## config.mk

```make
export PLATFORM = ihp-sg13g2
export DESIGN_NAME = bus_master_if_flat
export DESIGN_NICKNAME = d
export VERILOG_FILES = /design/src/rtl/bus_master_if_if.sv /design/src/rtl/bus_master_if.sv /design/src/flat_wrapper.sv
export SDC_FILE = /design/constraint.sdc
export NUM_CORES = 1
export LEC_CHECK = 0
export ABC_AREA = 1
export BUFFER_PORTS_ARGS = -buffer_cell sg13g2_buf_4
export CORE_MARGIN = 20
export CORE_UTILIZATION = 52
export DETAILED_ROUTE_END_ITERATION = 8
export PLACE_DENSITY = 0.87
export SYNTH_ARGS = -nofsm -noshare
export SYNTH_HDL_FRONTEND = slang
export SYNTH_SLANG_ARGS = --single-unit
```

## constraint.sdc

```tcl
create_clock -name clk -period 5.6 [get_ports clk]
set_clock_uncertainty 0.1 [all_clocks]
set_input_delay 0.28 -clock clk [delete_from_list [all_inputs] [get_ports clk]]
set_output_delay 0.28 -clock clk [all_outputs]
set_load 0.01 [all_outputs]
```

## src/rtl/bus_master_if_if.sv

```systemverilog
// Core-side command/response and shared-bus master-port signals for bus_master_if.
// The master modport is the adapter's view; slave is the core/arbiter/slave side.
interface bus_master_if_if #(
  parameter int ADDR_W = 30,
  parameter int DATA_W = 32
);
  // core command / response
  logic              req_valid;
  logic              req_rw;
  logic [ADDR_W-1:0] req_addr;
  logic [DATA_W-1:0] req_wr_data;
  logic              busy;
  logic              resp_valid;
  logic [DATA_W-1:0] resp_rd_data;
  logic              resp_err;

  // shared bus master port
  logic              bus_req;
  logic              bus_grnt;
  logic [ADDR_W-1:0] bus_addr;
  logic              bus_as_;
  logic              bus_rw;
  logic [DATA_W-1:0] bus_wr_data;
  logic              bus_rdy;
  logic [DATA_W-1:0] bus_rd_data;

  modport master (
    input  req_valid, req_rw, req_addr, req_wr_data,
    input  bus_grnt, bus_rdy, bus_rd_data,
    output busy, resp_valid, resp_rd_data, resp_err,
    output bus_req, bus_addr, bus_as_, bus_rw, bus_wr_data
  );

  modport slave (
    output req_valid, req_rw, req_addr, req_wr_data,
    output bus_grnt, bus_rdy, bus_rd_data,
    input  busy, resp_valid, resp_rd_data, resp_err,
    input  bus_req, bus_addr, bus_as_, bus_rw, bus_wr_data
  );
endinterface

```

## src/rtl/bus_master_if.sv

```systemverilog
// Single-outstanding bus initiator: request/grant, one-cycle address strobe, wait for ready.
// Optional WAIT-state timeout enabled by defining BUS_MASTER_TIMEOUT_EN.
module bus_master_if #(
  parameter int ADDR_W      = 30,
  parameter int DATA_W      = 32,
  parameter int TIMEOUT_CYC = 255
) (
  input logic             clk,
  input logic             rest,
  bus_master_if_if.master bus
);

  localparam logic [1:0] IDLE   = 2'd0;
  localparam logic [1:0] REQ    = 2'd1;
  localparam logic [1:0] ACCESS = 2'd2;
  localparam logic [1:0] WAIT   = 2'd3;

  if (TIMEOUT_CYC < 1 || TIMEOUT_CYC > 255) begin : g_bad_timeout
    $error("bus_master_if: TIMEOUT_CYC must be 1..255");
  end

  typedef struct packed {
    logic              rw;
    logic [ADDR_W-1:0] addr;
    logic [DATA_W-1:0] wr_data;
  } cmd_t;

  logic [1:0]        state;
  cmd_t              cmd;
  logic              req_q;
  logic              as_n_q;
  logic              resp_valid_q;
  logic [DATA_W-1:0] rd_data_q;
  logic              done;

  // ready only counts during the data phase; elsewhere it is ignored
  assign done = ((state == ACCESS) || (state == WAIT)) && bus.bus_rdy;

`ifdef BUS_MASTER_TIMEOUT_EN
  localparam logic [7:0] TO_LAST = 8'(TIMEOUT_CYC - 1);
  logic [7:0] to_cnt;
  logic       err_q;
  logic       expire;

  // counter holds the number of rdy-low WAIT cycles already elapsed
  assign expire = (state == WAIT) && !bus.bus_rdy && (to_cnt == TO_LAST);
`endif

  always_ff @(posedge clk or posedge rest) begin
    if (rest) begin
      state        <= IDLE;
      cmd.rw       <= 1'b1;
      cmd.addr     <= '0;
      cmd.wr_data  <= '0;
      req_q        <= 1'b0;
      as_n_q       <= 1'b1;
      resp_valid_q <= 1'b0;
      rd_data_q    <= '0;
`ifdef BUS_MASTER_TIMEOUT_EN
      to_cnt       <= '0;
      err_q        <= 1'b0;
`endif
    end else begin
      resp_valid_q <= 1'b0;
      case (state)
        IDLE: begin
          if (bus.req_valid) begin
            cmd.rw      <= bus.req_rw;
            cmd.addr    <= bus.req_addr;
            cmd.wr_data <= bus.req_wr_data;
            req_q       <= 1'b1;
            state       <= REQ;
          end
        end
        REQ: begin
          if (bus.bus_grnt) begin
            as_n_q <= 1'b0;
            state  <= ACCESS;
          end
        end
        ACCESS: begin
          as_n_q <= 1'b1;
          if (!done) begin
            state <= WAIT;
`ifdef BUS_MASTER_TIMEOUT_EN
            to_cnt <= '0;
`endif
          end
        end
        WAIT: begin
`ifdef BUS_MASTER_TIMEOUT_EN
          if (expire) begin
            state        <= IDLE;
            req_q        <= 1'b0;
            resp_valid_q <= 1'b1;
            rd_data_q    <= '0;
            err_q        <= 1'b1;
          end else if (!done) begin
            to_cnt <= to_cnt + 8'd1;
          end
`endif
        end
        default: state <= IDLE;
      endcase

      // normal completion shared by ACCESS and WAIT; ready beats a same-cycle expiry
      if (done) begin
        state        <= IDLE;
        req_q        <= 1'b0;
        as_n_q       <= 1'b1;
        resp_valid_q <= 1'b1;
        if (cmd.rw) rd_data_q <= bus.bus_rd_data;
`ifdef BUS_MASTER_TIMEOUT_EN
        err_q        <= 1'b0;
`endif
      end
    end
  end

  assign bus.busy         = (state != IDLE);
  assign bus.resp_valid   = resp_valid_q;
  assign bus.resp_rd_data = rd_data_q;
  assign bus.bus_req      = req_q;
  assign bus.bus_as_      = as_n_q;
  assign bus.bus_rw       = cmd.rw;
  assign bus.bus_addr     = cmd.addr;
  assign bus.bus_wr_data  = cmd.wr_data;
`ifdef BUS_MASTER_TIMEOUT_EN
  assign bus.resp_err     = err_q;
`else
  assign bus.resp_err     = 1'b0;
`endif

endmodule
```

## src/flat_wrapper.sv

```systemverilog
// flat-port wrapper written by rule: the top's interface ports become plain ports
module bus_master_if_flat 
#(
  parameter int ADDR_W      = 30,
  parameter int DATA_W      = 32,
  parameter int TIMEOUT_CYC = 255
)
  (clk, rest, bus_req_valid, bus_req_rw, bus_req_addr, bus_req_wr_data, bus_bus_grnt, bus_bus_rdy, bus_bus_rd_data, bus_busy, bus_resp_valid, bus_resp_rd_data, bus_resp_err, bus_bus_req, bus_bus_addr, bus_bus_as_, bus_bus_rw, bus_bus_wr_data);
  bus_master_if_if #(.ADDR_W(ADDR_W), .DATA_W(DATA_W)) bus_i ();
  input logic clk;
  input logic rest;
  input wire logic [$bits(bus_i.req_valid)-1:0] bus_req_valid;
  input wire logic [$bits(bus_i.req_rw)-1:0] bus_req_rw;
  input wire logic [$bits(bus_i.req_addr)-1:0] bus_req_addr;
  input wire logic [$bits(bus_i.req_wr_data)-1:0] bus_req_wr_data;
  input wire logic [$bits(bus_i.bus_grnt)-1:0] bus_bus_grnt;
  input wire logic [$bits(bus_i.bus_rdy)-1:0] bus_bus_rdy;
  input wire logic [$bits(bus_i.bus_rd_data)-1:0] bus_bus_rd_data;
  output wire logic [$bits(bus_i.busy)-1:0] bus_busy;
  output wire logic [$bits(bus_i.resp_valid)-1:0] bus_resp_valid;
  output wire logic [$bits(bus_i.resp_rd_data)-1:0] bus_resp_rd_data;
  output wire logic [$bits(bus_i.resp_err)-1:0] bus_resp_err;
  output wire logic [$bits(bus_i.bus_req)-1:0] bus_bus_req;
  output wire logic [$bits(bus_i.bus_addr)-1:0] bus_bus_addr;
  output wire logic [$bits(bus_i.bus_as_)-1:0] bus_bus_as_;
  output wire logic [$bits(bus_i.bus_rw)-1:0] bus_bus_rw;
  output wire logic [$bits(bus_i.bus_wr_data)-1:0] bus_bus_wr_data;
  assign bus_i.req_valid = bus_req_valid;
  assign bus_i.req_rw = bus_req_rw;
  assign bus_i.req_addr = bus_req_addr;
  assign bus_i.req_wr_data = bus_req_wr_data;
  assign bus_i.bus_grnt = bus_bus_grnt;
  assign bus_i.bus_rdy = bus_bus_rdy;
  assign bus_i.bus_rd_data = bus_bus_rd_data;
  assign bus_busy = bus_i.busy;
  assign bus_resp_valid = bus_i.resp_valid;
  assign bus_resp_rd_data = bus_i.resp_rd_data;
  assign bus_resp_err = bus_i.resp_err;
  assign bus_bus_req = bus_i.bus_req;
  assign bus_bus_addr = bus_i.bus_addr;
  assign bus_bus_as_ = bus_i.bus_as_;
  assign bus_bus_rw = bus_i.bus_rw;
  assign bus_bus_wr_data = bus_i.bus_wr_data;
  bus_master_if #(.ADDR_W(ADDR_W), .DATA_W(DATA_W), .TIMEOUT_CYC(TIMEOUT_CYC)) u_core (.clk(clk), .rest(rest), .bus(bus_i));
endmodule
```

==> results.md <==
- The repair_antennas step left the layout with diodes totalling 0.
- The destination of the worst hold path is u_core.bus.resp_rd_data[31].
- The detail route stage leaves a number of antenna-violating nets equal to 0.
- In this run the number of H-tree levels came out at 4.
- Counting cells, the worst reg-to-reg path comes to 7.
- The area of the placeable core is ~0.014 mm^2.
- The worst setup path is captured at an output port.
- The launching point of the worst reg2reg path is u_core.state[1].
- Max-cap violations in this run came to 0.
- STA puts the critical path data required time at between 5 and 6 ns.
- The internal reg-to-reg setup slack is between 4 and 5 ns.
- The multi-input combinational cell area is between 0.002 and 0.0025 mm^2.
- The global placer's final weighted congestion is 0.6083.
- The class of the most critical hold timing path is in2reg.
- The synthesis-to-layout area growth is 44.95%.
- The wire length of the first global-routing pass is about 27,000 um.
- The number of fill cells in the layout is 559.
- The number of tap cells inserted is 0.
- The most common cell in the synthesized netlist is sg13g2_nand2_1.
- The number of top-level design ports is 200.
- The overall routing resource usage is 0.09422.
- The max-fanout violation count is 1.
- The via count of the first global-routing pass was between 3,000 and 4,000.
- After detailed routing, the number of remaining DRC violations is 0.
- Setup repair after global routing left no endpoint under its margin.
- For this configuration, the core starts out at a cell density of 0.5424.
- The synthesized design spends more area on one cell type than any other, namely sg13g2_dfrbpq_1.
- The flow ran to the end, but the final reports show violations.
- The worst hold path was traced through 3 stages.
- The first routing iteration left roughly 150 violations.
- The cell area after synthesis is ~0.0077 mm^2.
- The die outline area is about 0.026 mm^2.
- The per-cell via count in the routed design is approximately 5.1.
- Once the clock tree was built, the setup fixing pass inserted 0 buffers.
- From left edge to right edge, the die measures 161.8 um.
- The actual slew at the worst max-slew pin is about 0.30 ns.
- The share of layout cells above drive strength 1 is 0.3138.
- Entering global routing, the biggest net connects 17 pins.
- After clock tree synthesis, the clock-pin slew on the worst setup and hold paths is 0.04 ns.
- Buffers placed on the I/O ports in this run total roughly 200.
- The final number of max-transition violations is 0.
- Clock latency on the worst-skew pair, taken at its later pin, is between 0.3 and 0.4 ns.
- Summed over all layers, the global routing overflow is 0.
- The post-detailed-placement half-perimeter wirelength is between 15,000 and 20,000 um.
- For this block, the routed nets add up to 18,270 um of wire.
- The number of instances in the synthesized netlist is 439.
- For this design, the sink count on the clock tree is 100.
- The static leakage is between 200 and 300 nW.
- For this run, the number of Yosys warnings is 1.
- The number of core rows is 31.
- Yosys attributes the largest share of cell area to sg13g2_dfrbpq_1, sg13g2_nand2_1, sg13g2_nand3_1.
- The average instance in the mapped netlist occupies 17.58 um^2.
- The cell total after placement is roughly 660.
- The number of nets handed over by synthesis was around 540.
- Static timing analysis puts the maximum clock frequency at between 700 and 800 MHz.
- The number of different library cells used by synthesis comes to 16.
- The finished layout holds between 700 and 800 standard cells, fillers aside.
- The root buffer selected by CTS is sg13g2_buf_4.
- The ratio of total power to cell area is 250.1 mW/mm^2.
- TritonCTS built the clock tree.
- The top fanout value on the critical path is 8.
- The number of endpoints with negative hold slack in the final report is 0.
- Counting along the longest clock path gives a buffer depth of 2.
- The flip-flop and latch area is 0.004899 mm^2.
- The worst-case headroom to the max-slew limit is 0.8812.
- Adding up every negative setup slack in the final design gives 0 ns.
- The startpoint of the lowest-slack hold path is bus_bus_rd_data[31].
- Counting instances in the post-synthesis netlist gives the leading cell types as sg13g2_nand2_1, sg13g2_dfrbpq_1, sg13g2_nand3_1, sg13g2_buf_8, sg13g2_inv_1.
- Subtracting the final worst setup slack from the clock period gives approximately 1.4 ns.
- The number of gates resized after CTS was 0.
- The final reports fail on fanout limit.
- The post-route fraction of the period consumed by the critical path is 0.2482.
- The final count of negative-setup-slack endpoints is 0.
- The wire length per cell after detailed routing is approximately 26 um.
- The capture point of the worst reg-to-reg path is u_core.bus.bus_wr_data[19].
- The total vias in the final route is approximately 3,600.
- Of the post-synthesis cell area, the dominant cell type holds 0.6347.
- For this run, the detailed router's first-pass iteration total came to 4.
- In this run, synthesis produced a sequential element count of 100.
- The critical path in this run is classified as reg2out.
- The most instantiated flip-flop cell in the synthesis netlist is sg13g2_dfrbpq_1.
- The clock buffer count from CTS is 17.
- STA classifies the critical path startpoint as a flip-flop.
- The number of antenna violations at the first check in global routing is 0.
- The share of the yosys chip area belonging to registers is 0.6347.
- The final layout contains 791 nets.
- At the worst endpoint, the arrival time is around 1.0 ns.
- The die extent in y is about 160 um.
- Across the VDD grid, the largest voltage drop is roughly 4 mV.
==> timing repair <==
item	in CTS	in global routing
setup endpoints to repair	0	0
hold endpoints to repair	0	13
hold buffers	0	13
==> area by class of cell <==
class | instances | area share
clock inverters | 12 | 0.005838
tie cells | 1 | 0.0006487
flip-flops and latches | 100 | 0.4379
repair buffers | 262 | 0.3090
clock buffers | 17 | 0.03503
inverters | 9 | 0.004541
multi-input cells | 300 | 0.2071
==> sequential cells by signal, summed over array words and instances (netlist names) <==
signal / cells
u_core.bus.bus_req: 1
u_core.bus.resp_valid: 1
u_core.bus.resp_rd_data: 32
u_core.bus.bus_rw: 1
u_core.bus.bus_addr: 30
u_core.bus.bus_wr_data: 32
u_core.bus.bus_as_: 1
u_core.state: 2
==> critical path, cell delays in order (launching register included) <==
cell	delay, ns
sg13g2_dfrbpq_1	0.23
sg13g2_nor2_2	0.09
sg13g2_buf_1	0.17
sg13g2_inv_1	0.09
sg13g2_buf_4	0.10
==> cells in the final DEF, fill, tap and decap left out <==
cell                  instances
sg13g2_dlygate4sd3_1         13
sg13g2_buf_4                199
sg13g2_nand2b_1               1
sg13g2_inv_1                 20
sg13g2_nor2_2                 1
sg13g2_nand3_1               66
sg13g2_inv_2                  1
sg13g2_nand2_2                2
sg13g2_buf_8                 16
sg13g2_nand2_1              227
sg13g2_tielo                  1
sg13g2_buf_1                 51
sg13g2_nor2_1                 1
sg13g2_nor2b_2                1
sg13g2_o21ai_1                1
sg13g2_dfrbpq_1             100
==> kinds of logic after synthesis <==
kind of cell    share of synthesized area
other cells                     0.0009403
flops                              0.6347
compound gates                   0.001175
simple gates                       0.2990
buf+inv                           0.06417
==> routing by layer <==
metal   GRT usage  share of wire  routed length (um)  up-vias
Metal2     0.2372           0.54                9959     1607
Metal1          -              -                   -     1973
Metal5          0              0                   0        -
Metal3     0.1500           0.45                8208       24
Metal4          0         0.0057                 105        0
==> report_power, final <==
group          total, mW  switching (mW)  internal [mW]
Combinational      0.859           0.403          0.456
Clock              0.390           0.168          0.222
Sequential          1.55           0.129           1.42
==> how the worst max path moves through the flow <==
stage | cells past startpoint | from | to | slack, ns
6_report | 4 | u_core.state[1] | bus_busy | 4.21
3_3_place_gp | 6 | rest | u_core.bus.bus_wr_data[14] | 3.96
2_1_floorplan | 1 | rest | u_core.bus.bus_addr[0] | 3.29
5_1_grt | 7 | u_core.state[1] | u_core.bus.bus_addr[23] | 4.08
4_1_cts | 4 | u_core.state[1] | bus_busy | 4.19
3_5_place_dp | 6 | rest | u_core.bus.bus_wr_data[16] | 3.92
==> per-stage QoR <==
step                setup slack, ns    util  instance area [um^2]  power (mW)  hold slack (ns)
floorplan                     3.290       -                  7718       1.933           0.1716
global placement              3.963  0.7391                 10520       2.390           0.1787
detailed placement            3.922  0.7391                 10520       2.420           0.1809
CTS                           4.189  0.7713                 10980       2.815         0.003043
global route                  4.082  0.7862                 11190       2.942        0.0001995
finish                        4.210  0.7862                 11190       2.798          0.01578
Note: power is estimated with default switching activity, not from simulation.
